### src/rtl/dmem_controller_if.sv
// Pipeline-side request/response and memory-side strobe bus of the data-memory controller.
// The slave modport is the controller's view; master is the view of whatever drives it.
interface dmem_controller_if;
    logic        mem_read;
    logic        mem_write;
    logic [2:0]  funct3;
    logic [31:0] address;
    logic [31:0] write_data;
    logic        busywait;
    logic [31:0] read_data;
    logic        access_error;
    logic        dmem_rd;
    logic        dmem_wr;
    logic [29:0] dmem_addr;
    logic [3:0]  dmem_byteen;
    logic [31:0] dmem_wdata;
    logic [31:0] dmem_rdata;
    logic        dmem_ack;

    modport slave (
        input  mem_read, mem_write, funct3, address, write_data, dmem_rdata, dmem_ack,
        output busywait, read_data, access_error, dmem_rd, dmem_wr, dmem_addr,
        output dmem_byteen, dmem_wdata
    );

    modport master (
        output mem_read, mem_write, funct3, address, write_data, dmem_rdata, dmem_ack,
        input  busywait, read_data, access_error, dmem_rd, dmem_wr, dmem_addr,
        input  dmem_byteen, dmem_wdata
    );
endinterface

### src/rtl/dmem_controller.sv
// Data-memory controller: stalls the pipeline while one load/store is carried to a
// word-wide memory with byte enables, then presents the extended result for one cycle.
module dmem_controller #(
    parameter int TIMEOUT_CYCLES = 255
) (
    input logic               clk,
    input logic               reset,
    dmem_controller_if.slave  bus
);
    localparam int CW = ($clog2(TIMEOUT_CYCLES + 1) > 8) ? $clog2(TIMEOUT_CYCLES + 1) : 8;

    typedef enum logic [1:0] {IDLE, ACCESS, DONE} state_t;

    state_t        state_q, state_d;
    logic [29:0]   addr_q, addr_d;
    logic [1:0]    off_q, off_d;
    logic [3:0]    byteen_q, byteen_d;
    logic [31:0]   wdata_q, wdata_d;
    logic [2:0]    f3_q, f3_d;
    logic          wr_q, wr_d;
    logic          err_q, err_d;
    logic [CW-1:0] cnt_q, cnt_d;
    logic [31:0]   rdata_q, rdata_d;

    logic          req, f3_ok, misal, illegal;
    logic [3:0]    be_lane;
    logic [31:0]   wd_lane;

    function automatic logic [31:0] load_ext(input logic [2:0] f3, input logic [1:0] off,
                                             input logic [31:0] w);
        logic [7:0]  b;
        logic [15:0] h;
        b = w[{off, 3'b000} +: 8];
        h = off[1] ? w[31:16] : w[15:0];
        case (f3)
            3'b000:  return {{24{b[7]}}, b};
            3'b100:  return {24'd0, b};
            3'b001:  return {{16{h[15]}}, h};
            3'b101:  return {16'd0, h};
            default: return w;
        endcase
    endfunction

    always_ff @(posedge clk or posedge reset) begin
        if (reset) begin
            state_q  <= IDLE;
            addr_q   <= '0;
            off_q    <= '0;
            byteen_q <= '0;
            wdata_q  <= '0;
            f3_q     <= '0;
            wr_q     <= 1'b0;
            err_q    <= 1'b0;
            cnt_q    <= '0;
            rdata_q  <= '0;
        end else begin
            state_q  <= state_d;
            addr_q   <= addr_d;
            off_q    <= off_d;
            byteen_q <= byteen_d;
            wdata_q  <= wdata_d;
            f3_q     <= f3_d;
            wr_q     <= wr_d;
            err_q    <= err_d;
            cnt_q    <= cnt_d;
            rdata_q  <= rdata_d;
        end
    end

    always_comb begin
        state_d  = state_q;
        addr_d   = addr_q;
        off_d    = off_q;
        byteen_d = byteen_q;
        wdata_d  = wdata_q;
        f3_d     = f3_q;
        wr_d     = wr_q;
        err_d    = err_q;
        cnt_d    = cnt_q;
        rdata_d  = rdata_q;
        bus.busywait = 1'b0;

        req = bus.mem_read | bus.mem_write;
        // Stores have no unsigned variants, so BU/HU encodings are rejected for writes.
        f3_ok = bus.mem_write ? (bus.funct3 inside {3'b000, 3'b001, 3'b010})
                              : (bus.funct3 inside {3'b000, 3'b001, 3'b010, 3'b100, 3'b101});
        misal = (bus.funct3[1:0] == 2'b01 && bus.address[0]) ||
                (bus.funct3[1:0] == 2'b10 && bus.address[1:0] != 2'b00);
        illegal = (bus.mem_read & bus.mem_write) | ~f3_ok | misal;

        case (bus.funct3[1:0])
            2'b00: begin
                be_lane = 4'b0001 << bus.address[1:0];
                wd_lane = {4{bus.write_data[7:0]}};
            end
            2'b01: begin
                be_lane = bus.address[1] ? 4'b1100 : 4'b0011;
                wd_lane = {2{bus.write_data[15:0]}};
            end
            default: begin
                be_lane = 4'b1111;
                wd_lane = bus.write_data;
            end
        endcase

        case (state_q)
            IDLE: begin
                bus.busywait = req & ~reset;
                if (req) begin
                    if (illegal) begin
                        err_d   = 1'b1;
                        rdata_d = '0;
                        state_d = DONE;
                    end else begin
                        addr_d   = bus.address[31:2];
                        off_d    = bus.address[1:0];
                        byteen_d = be_lane;
                        wdata_d  = wd_lane;
                        f3_d     = bus.funct3;
                        wr_d     = bus.mem_write;
                        err_d    = 1'b0;
                        cnt_d    = '0;
                        state_d  = ACCESS;
                    end
                end
            end
            ACCESS: begin
                bus.busywait = 1'b1;
                if (bus.dmem_ack) begin
                    rdata_d = wr_q ? 32'd0 : load_ext(f3_q, off_q, bus.dmem_rdata);
                    state_d = DONE;
                end else if (cnt_q == CW'(TIMEOUT_CYCLES - 1)) begin
                    err_d   = 1'b1;
                    rdata_d = '0;
                    state_d = DONE;
                end else begin
                    cnt_d = cnt_q + 1'b1;
                end
            end
            default: state_d = IDLE;
        endcase
    end

    assign bus.dmem_rd      = (state_q == ACCESS) & ~wr_q;
    assign bus.dmem_wr      = (state_q == ACCESS) & wr_q;
    assign bus.dmem_addr    = addr_q;
    assign bus.dmem_byteen  = byteen_q;
    assign bus.dmem_wdata   = wdata_q;
    assign bus.read_data    = rdata_q;
    assign bus.access_error = (state_q == DONE) & err_q;
endmodule
### src/flat_wrapper.sv
// flat-port wrapper written by rule: the top's interface ports become plain ports
module dmem_controller_flat 
#(
    parameter int TIMEOUT_CYCLES = 255
)
  (clk, reset, bus_mem_read, bus_mem_write, bus_funct3, bus_address, bus_write_data, bus_dmem_rdata, bus_dmem_ack, bus_busywait, bus_read_data, bus_access_error, bus_dmem_rd, bus_dmem_wr, bus_dmem_addr, bus_dmem_byteen, bus_dmem_wdata);
  dmem_controller_if bus_i ();
  input logic clk;
  input logic reset;
  input wire logic [$bits(bus_i.mem_read)-1:0] bus_mem_read;
  input wire logic [$bits(bus_i.mem_write)-1:0] bus_mem_write;
  input wire logic [$bits(bus_i.funct3)-1:0] bus_funct3;
  input wire logic [$bits(bus_i.address)-1:0] bus_address;
  input wire logic [$bits(bus_i.write_data)-1:0] bus_write_data;
  input wire logic [$bits(bus_i.dmem_rdata)-1:0] bus_dmem_rdata;
  input wire logic [$bits(bus_i.dmem_ack)-1:0] bus_dmem_ack;
  output wire logic [$bits(bus_i.busywait)-1:0] bus_busywait;
  output wire logic [$bits(bus_i.read_data)-1:0] bus_read_data;
  output wire logic [$bits(bus_i.access_error)-1:0] bus_access_error;
  output wire logic [$bits(bus_i.dmem_rd)-1:0] bus_dmem_rd;
  output wire logic [$bits(bus_i.dmem_wr)-1:0] bus_dmem_wr;
  output wire logic [$bits(bus_i.dmem_addr)-1:0] bus_dmem_addr;
  output wire logic [$bits(bus_i.dmem_byteen)-1:0] bus_dmem_byteen;
  output wire logic [$bits(bus_i.dmem_wdata)-1:0] bus_dmem_wdata;
  assign bus_i.mem_read = bus_mem_read;
  assign bus_i.mem_write = bus_mem_write;
  assign bus_i.funct3 = bus_funct3;
  assign bus_i.address = bus_address;
  assign bus_i.write_data = bus_write_data;
  assign bus_i.dmem_rdata = bus_dmem_rdata;
  assign bus_i.dmem_ack = bus_dmem_ack;
  assign bus_busywait = bus_i.busywait;
  assign bus_read_data = bus_i.read_data;
  assign bus_access_error = bus_i.access_error;
  assign bus_dmem_rd = bus_i.dmem_rd;
  assign bus_dmem_wr = bus_i.dmem_wr;
  assign bus_dmem_addr = bus_i.dmem_addr;
  assign bus_dmem_byteen = bus_i.dmem_byteen;
  assign bus_dmem_wdata = bus_i.dmem_wdata;
  dmem_controller #(.TIMEOUT_CYCLES(TIMEOUT_CYCLES)) u_core (.clk(clk), .reset(reset), .bus(bus_i));
endmodule
### config.mk
export PLATFORM = asap7
export DESIGN_NAME = dmem_controller_flat
export DESIGN_NICKNAME = d
export VERILOG_FILES = /design/src/rtl/dmem_controller_if.sv /design/src/rtl/dmem_controller.sv /design/src/flat_wrapper.sv
export SDC_FILE = /design/constraint.sdc
export NUM_CORES = 1
export LEC_CHECK = 0
export ABC_AREA = 0
export BUFFER_PORTS_ARGS = -buffer_cell BUFx2_ASAP7_75t_R
export CAP_MARGIN = 25
export CORE_MARGIN = 1
export CORE_UTILIZATION = 26
export CORNER = TC
export CTS_BUF_LIST = BUFx4_ASAP7_75t_R BUFx8_ASAP7_75t_R BUFx16f_ASAP7_75t_R
export CTS_CLUSTER_DIAMETER = 25
export DETAILED_ROUTE_END_ITERATION = 12
export PLACE_DENSITY = 0.59
export SYNTH_ARGS = -nofsm -noshare
export SYNTH_HDL_FRONTEND = slang
export SYNTH_SLANG_ARGS = --single-unit
export TNS_END_PERCENT = 50
### constraint.sdc
# times in ps, capacitances in fF
create_clock -name clk -period 640 [get_ports clk]
set_input_delay 128 -clock clk [delete_from_list [all_inputs] [get_ports clk]]
set_output_delay 128 -clock clk [all_outputs]
set_load 1 [all_outputs]
[Word level (Yosys, flattened, before mapping)]
Cells that the tools add are included.
Word-level totals
  output and inout port bits: 102
  logic and storage cells: 88
  flip-flop bits (word level): 115
  input bits: 104
Cells by class
  add/subtract/negate cells: 1
  mux-type cells: 28
  reduce and logical (&&, ||, !) cells: 16
  equal/unequal tests: 19
  shift-type cells: 2
  bitwise logic cells: 12
Operators with widths (count)
  $mux W32: 5
  $pmux W32 S2: 2
  $pmux W32 S4: 1
  $mux W8: 4
  $shiftx A32 B6 Y8: 1
  $mux W16: 1
  $pmux W8 S2: 1
  $eq A3 B3 Y1 const B: 4
  $add A8 B1 Y8 const B: 1
  $eq A8 B8 Y1 const B: 1
  $mux W2: 4
  $pmux W4 S2: 1
  $reduce_and A4 Y1: 2
  $eq A3 B1 Y1 const B: 2
  $logic_not A3 Y1: 2
  $ne A2 B1 Y1 const B: 3
  $ne A2 B2 Y1 const B: 3
  $and A1 B1 Y1: 5
  $mux W1: 5
  $reduce_and A5 Y1: 1
  $reduce_bool A5 Y1: 1
  $eq A2 B1 Y1 const B: 2
  $eq A2 B2 Y1 const B: 2
  $logic_not A2 Y1: 2
  14 further kinds: 22

[Logic depth before layout (Yosys ltp)]
Gate-level depths: netlist of the first run.
  depth after elaboration: 9
  depth in mapped cells: 7
  mapped depth without buffers: 5

[Worst setup path before layout of the first run]
No wires, ideal clock.
  path kind: in2out
  from: input port reset
  to: output port bus_busywait
  slack: -39.1 ps
  buffers on the path: 0
  stages on the path: 3
  data required time: 512.0 ps
  arrival time: 551.1 ps
  path through: INVx1 AO21x1 AND2x2
Between the ends
  cells in the longest elaborated chain, start to end: 3
RTL lines
  start: declaration: line flat_wrapper.sv:9  | input logic reset;
  $not A1 Y1: line dmem_controller.sv:108  | bus.busywait = req & ~reset;
  $and A1 B1 Y1: line dmem_controller.sv:108
  $pmux W1 S2: line dmem_controller.sv:106  | case (state_q)
  end: declaration: line flat_wrapper.sv:17  | output wire logic [$bits(bus_i.busywait)-1:0] bus_busywait;
Every way passes these cells.

[Worst setup path after layout of the first run]
  from: register u_core.state_q[0]
  to: output port bus_dmem_rd
Between the ends
  cells in the longest elaborated chain, start to end: 2
RTL lines
  start: declaration: line dmem_controller.sv:14  | state_t state_q, state_d;
  start signal: assignment: line dmem_controller.sv:57  | state_q <= state_d;
  $eq A2 B1 Y1: line dmem_controller.sv:144  | assign bus.dmem_rd = (state_q == ACCESS) & ~wr_q;
  $and A1 B1 Y1: line dmem_controller.sv:144
  end: declaration: line flat_wrapper.sv:20  | output wire logic [$bits(bus_i.dmem_rd)-1:0] bus_dmem_rd;
Every way passes these cells.

==> results of run 1 <==
==> stage by stage <==
stage	setup slack, ps	hold WS (ps)	cell area [sq um]	std cells	util, %
floorplan	148	56.0	96.2	781	-
global placement	181	58.4	112	1084	32.2
detailed placement	180	57.8	112	1084	32.2
CTS	176	48.7	119	1116	34.1
global route	157	41.3	119	1117	34.2
finish	170	45.1	119	1117	34.2
==> cells in the final DEF (no fill, tap or decap), types with 19 or more instances in the layout <==
cell type / instances
AO221x1: 19
TIEHIx1: 115
AO21x1: 48
NAND2x1: 42
AND2x2: 20
OA21x2: 69
OA211x2: 30
DFFASRHQNx1: 115
AOI21x1: 23
OR2x2: 49
AO32x1: 25
INVx1: 126
BUFx2: 205
==> synthesized netlist by cell type, types with 4 or more instances <==
| cell type | count | area (sq um) |
|---|---|---|
| AO221x1 | 19 | 2.77 |
| BUFx3 | 5 | 0.437 |
| NOR2x1 | 6 | 0.525 |
| BUFx2 | 37 | 2.70 |
| AND3x1 | 13 | 1.14 |
| OR4x1 | 4 | 0.408 |
| AOI21x1 | 23 | 2.68 |
| OR2x2 | 49 | 4.29 |
| INVx1 | 127 | 5.55 |
| AO32x1 | 25 | 2.92 |
| DFFASRHQNx1 | 115 | 43.6 |
| AND2x2 | 20 | 1.75 |
| OR3x1 | 15 | 1.31 |
| OA211x2 | 30 | 3.50 |
| AND4x1 | 6 | 0.612 |
| OA21x2 | 69 | 7.04 |
| AO21x1 | 48 | 4.20 |
| BUFx6f | 4 | 0.583 |
| AO222x2 | 4 | 0.700 |
| NAND2x1 | 42 | 3.67 |
==> worst register-to-register path: cells and delay by family, from the launching register on <==
| kind | cells | stage delay [ps] |
|---|---|---|
| AOI/OAI and AO/OA | 3 | 106 |
| DFF | 1 | 95 |
| and+or+nand+nor | 1 | 70 |
| buffers and inverters | 1 | 78 |
==> metal layers <==
metal,up-vias,routed length [um]
M1,2725,-
M2,4044,963
M5,0,66
M3,539,1060
M7,-,0
M4,82,341
M6,0,0
==> report_power, final <==
| part | leakage, nW | internal (mW) | switching, mW |
|---|---|---|---|
| clock | 10.1 | 0.201 | 0.113 |
| combinational | 58.5 | 0.190 | 0.174 |
| sequential | 19.8 | 0.295 | 0.0478 |
==> worst max path at each step <==
stage,end,cells after the start
floorplan,bus_busywait,3
global placement,u_core.bus.dmem_wdata[29]$_DFFE_PP0P_,7
detailed placement,u_core.bus.dmem_wdata[30]$_DFFE_PP0P_,7
CTS,bus_dmem_rd,4
global route,bus_dmem_rd,4
finish,bus_dmem_rd,4
==> logic make-up after synthesis <==
kind of cell    after synthesis  share of synthesized area (%)
compound gates              221                           26.6
buf+inv                     173                           10.2
flops                       115                           47.8
other cells                   1                         0.0480
simple gates                157                           15.3
==> sequential cells by signal, summed over array words and instances (netlist names) <==
register	flops
u_core.bus.dmem_wdata	32
u_core.bus.read_data	32
u_core.bus.dmem_addr	30
u_core.cnt_q	8
u_core.bus.dmem_byteen	4
u_core.f3_q	3
u_core.off_q	2
u_core.state_q	2
u_core.err_q	1
u_core.wr_q	1
==> layout make-up <==
cell class              instances  area (sq um)
inverters                     127          5.58
multi-input cells             378          38.2
clock inverters                12         0.977
clock buffers                  20          5.76
flip-flops and latches        115          43.6
well taps                     138          4.02
repair buffers                212          16.0
fillers                      1715           229
tie cells                     115          5.03
==> reports/metrics.yaml, run 1 <==
critical_path:
  reg2reg_depth: 5
  reg2reg_from: "u_core.off_q[1]$_DFFE_PP0P_"
  worst-path-buf-inv: 3
  worstSetupPathType: "flip-flop to primary output"
  cp_slowest_cell: "DFFASRHQNx1"
  timing.rr.end: "u_core.bus.read_data[31]$_DFFE_PP0P_"
  endpoint_kind: "primary output"
  critPathTopFamily: "buffers and inverters"
  startpoint_type: "flip-flop"
  required_ps: 512
  crit_start: "u_core.state_q[0]$_DFFE_PP0P_"
  slowest_delay_ps: 85
  path_cells: "INVx1 > AND3x1 > BUFx3 > BUFx2"
  reg2reg_slack_ps: 260
  cp_max_fo: 26
  worstPathArrival_ps: 342
timing:
  maxSlewViolCount: 0
  clock.fmax_mhz: 2130
  worst_pin_slew_ps: 194
  clock-skew-final_ps: 13.9
  period_share_pct: 73.5
  min_period_ps: 470
  setup_viol: 0
  finalHoldViolCount: 0
  slew_headroom_pct: 39.4
  grt_setup_unrepaired: "no"
  setup_total_negative_slack_ps: 0
cts:
  cts.reportedPaths.clkPinSlew_ps: 14
  h-tree-depth: 4
  cts_setup_buffers: 0
  cts_made_buffers: 17
  holdBufCountCts: 0
  cts_resized: 0
  clock_sinks: 115
  cts_tree: "built"
  root_buffer: "BUFx4"
  insertion_delay_ps: 110
  cts_buffer_depth: 2
synthesis:
  synthFlopType: "DFFASRHQNx1"
  netlist_instances: 667
  synth_seq_cells: 115
  synthArstFlopShare_pct: 100
  syn_area_per_cell_sq_um: 0.137
  syn_area_sq_um: 91.2
  yosysSeqAreaShare_pct: 47.8
  ys_warn_count: 1
  yosys.cell_types.count: 26
layout:
  syn_to_final_growth_pct: 30.7
  drive_above_1_share_pct: 42.8
  num_antenna_cells: 0
  nets: 1070
drt:
  first_pass_iters: 5
  vias_per_cell: 6.62
  first_iter_violations: 169
  vias: 7390
  post_drt_wl_per_cell_um: 2.18
  drc: 0
  drt-total-wl_um: 2440
  postRouteAntennaNets: 0
placed_design:
  place_congestion: 0.577
  portBuffers: 205
  place_hpwl_um: 1770
floorplanning:
  die_w_um: 20.7
  core_region_area_sq_um: 348
  die_h_um: 20.7
  ios: 206
  rows: 69
  start_util_pct: 26.2
  dieArea_sq_um: 429
worst_hold_path:
  hold_class: "input port to flip-flop"
  hold_path_depth: 2
  hold_end: "u_core.wr_q$_DFFE_PP0P_"
  min_from: "bus_mem_write"
global_route:
  m4_usage_pct: 3.78
  grt_util_all_layers_pct: 6.79
  grt_pass1_wl_um: 3690
  grt_max_degree: 71
  overflow: 0
  grt_util_m3_pct: 12.2
  grt_pass1_vias: 6754
  grtUsagem2_pct: 16.3
  grt_busiest_layer: "M2"
run_status:
  status: "finished clean"
pwr:
  power_density_nw_per_um2: 8560
  leakagePower_nw: 88.4
  vdd_drop_max_uv: 2300
  finalPower_mw: 1.02
job:
  drv_cap: 0
Power figures use the tool's default switching activity.
==> run 2, diff against run 1 <==
PLACE_DENSITY = 0.57   (was 0.59)
clock period = 450 ps   (was 640 ps; I/O delays follow)
==> reports/metrics.yaml, run 2 (synthesis gave the netlist of run 1 again) <==
layout:
  final_cell_area_sq_um: 119
  final_cell_mix: "206 x BUFx2, 126 x INVx1, 115 x DFFASRHQNx1, 115 x TIEHIx1, 69 x OA21x2"
  num_antenna_cells: 0
  final_common_cell: "BUFx2"
  stdcell_count: 1123
  nets: 1076
  drive_above_1_share_pct: 43.1
  syn_to_final_growth_pct: 30.9
pwr:
  p_clk_share_pct: 30.5
  vdd_drop_max_uv: 3900
  netSwitchingFraction_pct: 32.9
  seq_power_share_pct: 33.4
  intPower_mw: 0.974
  leakagePower_nw: 88.5
  p_switching_mw: 0.478
  power_density_nw_per_um2: 12200
  comb_power_share_pct: 36.2
  finalPower_mw: 1.45
floorplanning:
  rows: 69
  dieArea_sq_um: 429
  core_region_area_sq_um: 348
  die_h_um: 20.7
  ios: 206
  die_w_um: 20.7
  start_util_pct: 26.2
timing:
  grt_setup_unrepaired: "no"
  setup_viol: 0
  hold_slack_ps: 12.4
  worst_pin_slew_ps: 189
  clock-skew-final_ps: 5.91
  clock.fmax_mhz: 2350
  period_share_pct: 94.6
  setup_total_negative_slack_ps: 0
  finalHoldViolCount: 0
  min_period_ps: 426
  maxSlewViolCount: 0
  slew_headroom_pct: 41.1
critical_path:
  crit_start: "u_core.state_q[0]$_DFFE_PP0P_"
  endpoint_kind: "primary output"
  reg2reg_from: "u_core.state_q[1]$_DFFE_PP0P_"
  reg2reg_slack_ps: 109
  worstPathArrival_ps: 336
  worstSetupPathType: "flip-flop to primary output"
  required_ps: 360
  reg2reg_depth: 5
  cp_max_fo: 12
  timing.rr.end: "u_core.bus.dmem_addr[21]$_DFFE_PP0P_"
  startpoint_type: "flip-flop"
cts:
  clock_sinks: 115
  h-tree-depth: 4
  cts.reportedPaths.clkPinSlew_ps: 14
  root_buffer: "BUFx4"
  cts_buffer_depth: 2
  cts_tree: "built"
  cts_resized: 0
  insertion_delay_ps: 105
  cts_setup_buffers: 0
  cts_made_buffers: 17
  holdBufCountCts: 0
global_route:
  m4_usage_pct: 4.49
  grt_busiest_layer: "M2"
  grt_max_degree: 95
  grtUsagem2_pct: 15.9
  grt_pass1_wl_um: 3730
  overflow: 0
  grt_pass1_vias: 6722
  grt_util_all_layers_pct: 6.90
  grt_util_m3_pct: 12.2
worst_hold_path:
  hold_path_depth: 2
  hold_end: "u_core.wr_q$_DFFE_PP0P_"
  min_from: "bus_mem_write"
  hold_class: "input port to flip-flop"
job:
  drv_cap: 0
drt:
  drc: 0
  postRouteAntennaNets: 0
  drt-total-wl_um: 2480
  first_iter_violations: 261
  post_drt_wl_per_cell_um: 2.21
  first_pass_iters: 4
  vias_per_cell: 6.62
  vias: 7429
placed_design:
  place_hpwl_um: 1850
  placed_area_sq_um: 113
  place_congestion: 0.583
  dp.cells: 1090
  portBuffers: 205
run_status:
  status: "finished clean"
[run 2: cell types whose count changed in the layout (fill, tap and decap cells not counted)]
cell and change:
BUFx2 +1, BUFx6f +1, INVx3 -1, BUFx4 +1, BUFx24 -1, INVx4 +1, BUFx3 +5, BUFx8 -1
[run 2: worst max path at each step]
stage | to | slack, ps | cells after the start
after global routing | bus_dmem_rd | 11 | 3
after CTS | bus_dmem_rd | 25 | 3
after floorplan | bus_busywait | 34 | 3
after detailed placement | u_core.cnt_q[5]$_DFFE_PP0P_ | 88 | 6
final | bus_dmem_rd | 24 | 3
after global placement | u_core.cnt_q[5]$_DFFE_PP0P_ | 91 | 6
[run 2: power by group through the flow]
stage,clock (mW),combinational (mW),sequential [mW]
2_1_floorplan,0,0.384,0.471
3_3_place_gp,0,0.529,0.489
3_5_place_dp,0,0.530,0.489
4_1_cts,0.449,0.531,0.485
5_1_grt,0.461,0.557,0.491
6_report,0.442,0.525,0.485
[run 2: through the flow]
| step | setup WS [ps] | util, % |
|---|---|---|
| 2_1_floorplan | 34.2 | - |
| 3_3_place_gp | 91.2 | 32.3 |
| 3_5_place_dp | 88.0 | 32.3 |
| 4_1_cts | 25.0 | 34.3 |
| 5_1_grt | 11.4 | 34.3 |
| 6_report | 24.2 | 34.3 |
[run 2: worst max-delay path, stage by stage (launching register included)]
cell,delay (ps)
DFFASRHQNx1,86
INVx1,40
AND3x1,63
BUFx2,36
[run 2: area by class of cell]
type,count,area [sq um]
fill,1728,229
clock inverter,12,0.991
inverter,127,5.58
timing repair buffer,218,16.2
clock buffer,20,5.69
sequential,115,43.6
multi-input combinational,378,38.2
tie,115,5.03
tap,138,4.02
[run 2: per-layer routing]
| layer | vias to the layer above | routed length (um) |
|---|---|---|
| M5 | 0 | 75 |
| M3 | 497 | 1070 |
| M7 | - | 0 |
| M1 | 2737 | - |
| M2 | 4110 | 976 |
| M6 | 0 | 0 |
| M4 | 85 | 363 |
==> run 3, diff against run 2 <==
SETUP_SLACK_MARGIN = 50.0   (was unset)
SLEW_MARGIN = 10   (was unset)
clock period = 550 ps   (was 450 ps; I/O delays follow)
==> reports/metrics.yaml, run 3 (synthesis gave the netlist of run 1 again) <==
critical_path:
  timing.rr.end: "u_core.bus.read_data[25]$_DFFE_PP0P_"
  slowest_delay_ps: 85
  path_cells: "INVx1 > AND3x1 > BUFx3 > BUFx2"
  reg2reg_depth: 5
  reg2reg_from: "u_core.off_q[1]$_DFFE_PP0P_"
  startpoint_type: "flip-flop"
  worstPathArrival_ps: 335
  worstSetupPathType: "flip-flop to primary output"
  worst-path-buf-inv: 3
  critPathTopFamily: "buffers and inverters"
  cp_max_fo: 26
  endpoint_kind: "primary output"
  cp_slowest_cell: "DFFASRHQNx1"
  reg2reg_slack_ps: 170
  required_ps: 440
cts:
  h-tree-depth: 4
  cts_resized: 0
  clock_sinks: 115
  cts_setup_buffers: 0
  holdBufCountCts: 0
  cts_buffer_depth: 2
  insertion_delay_ps: 106
  cts.reportedPaths.clkPinSlew_ps: 14
  cts_made_buffers: 17
  root_buffer: "BUFx4"
  cts_tree: "built"
drt:
  vias: 7342
  first_iter_violations: 167
  drt-total-wl_um: 2450
  drc: 0
  postRouteAntennaNets: 0
  post_drt_wl_per_cell_um: 2.20
  first_pass_iters: 4
  vias_per_cell: 6.57
timing:
  clock.fmax_mhz: 2250
  min_period_ps: 445
  maxSlewViolCount: 0
  slew_headroom_pct: 36.8
  finalHoldViolCount: 0
  worst_pin_slew_ps: 202
  clock-skew-final_ps: 6.52
  setup_viol: 0
  setup_total_negative_slack_ps: 0
  period_share_pct: 81.0
  grt_setup_unrepaired: "no"
placed_design:
  place_hpwl_um: 1810
  portBuffers: 205
  dp.cells: 1085
  place_congestion: 0.582
global_route:
  grt_pass1_vias: 6709
  grtUsagem2_pct: 15.6
  grt_util_all_layers_pct: 6.89
  grt_pass1_wl_um: 3700
  grt_util_m3_pct: 11.7
  grt_busiest_layer: "M2"
  grt_max_degree: 91
  overflow: 0
  m4_usage_pct: 5.19
pwr:
  vdd_drop_max_uv: 3140
  power_density_nw_per_um2: 9930
  leakagePower_nw: 87.7
run_status:
  status: "finished clean"
layout:
  stdcell_count: 1117
  final_common_cell: "BUFx2"
  num_antenna_cells: 0
  fillers: 1714
  nets: 1070
  drive_above_1_share_pct: 42.8
  final_cell_mix: "205 x BUFx2, 126 x INVx1, 115 x DFFASRHQNx1, 115 x TIEHIx1, 69 x OA21x2"
  syn_to_final_growth_pct: 30.3
worst_hold_path:
  hold_class: "input port to async pin"
floorplanning:
  ios: 206
  dieArea_sq_um: 429
  die_h_um: 20.7
  start_util_pct: 26.2
  die_w_um: 20.7
  rows: 69
  core_region_area_sq_um: 348
job:
  drv_cap: 0
==> run 3: how the worst max path moves through the flow <==
| stage | start | to | depth (start not counted) |
|---|---|---|---|
| floorplan | reset | bus_busywait | 3 |
| global placement | bus_funct3[0] | u_core.bus.dmem_byteen[3]$_DFFE_PP0P_ | 7 |
| detailed placement | bus_funct3[0] | u_core.bus.dmem_byteen[1]$_DFFE_PP0P_ | 7 |
| CTS | u_core.state_q[0]$_DFFE_PP0P_ | bus_dmem_rd | 4 |
| global route | u_core.state_q[0]$_DFFE_PP0P_ | bus_dmem_rd | 4 |
| finish | u_core.state_q[0]$_DFFE_PP0P_ | bus_dmem_rd | 4 |
==> run 3: per-layer routing <==
| layer | up-vias | routed length [um] |
|---|---|---|
| M1 | 2725 | - |
| M4 | 86 | 394 |
| M6 | 0 | 0 |
| M2 | 4048 | 947 |
| M7 | - | 0 |
| M5 | 4 | 84 |
| M3 | 479 | 1030 |
==> run 3: cell type report <==
type / count / area (sq um) / area share, %
flip-flops and latches: 115 / 43.6 / 36.7
clock inverters: 13 / 1.02 / 0.859
tie cells: 115 / 5.03 / 4.24
inverters: 127 / 5.58 / 4.70
well taps: 138 / 4.02 / 3.39
multi-input cells: 378 / 38.2 / 32.2
repair buffers: 212 / 15.7 / 13.2
clock buffers: 19 / 5.58 / 4.70
==> run 3: power by group <==
part / internal, mW / switching (mW) / leakage, nW / total, mW
sequential: 0.344 / 0.0554 / 19.8 / 0.399
combinational: 0.220 / 0.203 / 58.0 / 0.423
clock: 0.227 / 0.129 / 9.91 / 0.357
==> run 3: metrics by stage <==
| step | hold WS [ps] | utilization (%) | total power [mW] | instance area (sq um) | setup WS (ps) |
|---|---|---|---|---|---|
| 2_1_floorplan | 56.0 | - | 0.700 | 96.2 | 94.2 |
| 3_3_place_gp | 58.0 | 32.2 | 0.829 | 112 | 172 |
| 3_5_place_dp | 58.2 | 32.2 | 0.830 | 112 | 169 |
| 4_1_cts | 22.0 | 34.1 | 1.19 | 119 | 104 |
| 5_1_grt | 19.3 | 34.1 | 1.23 | 119 | 91.0 |
| 6_report | 23.3 | 34.1 | 1.18 | 119 | 105 |
==> run 3: worst register-to-register path: cells and delay by family (launching register included) <==
| family | cells | stage delay, ps |
|---|---|---|
| buffers and inverters | 1 | 80 |
| DFF | 1 | 98 |
| AOI/OAI and AO/OA | 3 | 109 |
| and+or+nand+nor | 1 | 72 |
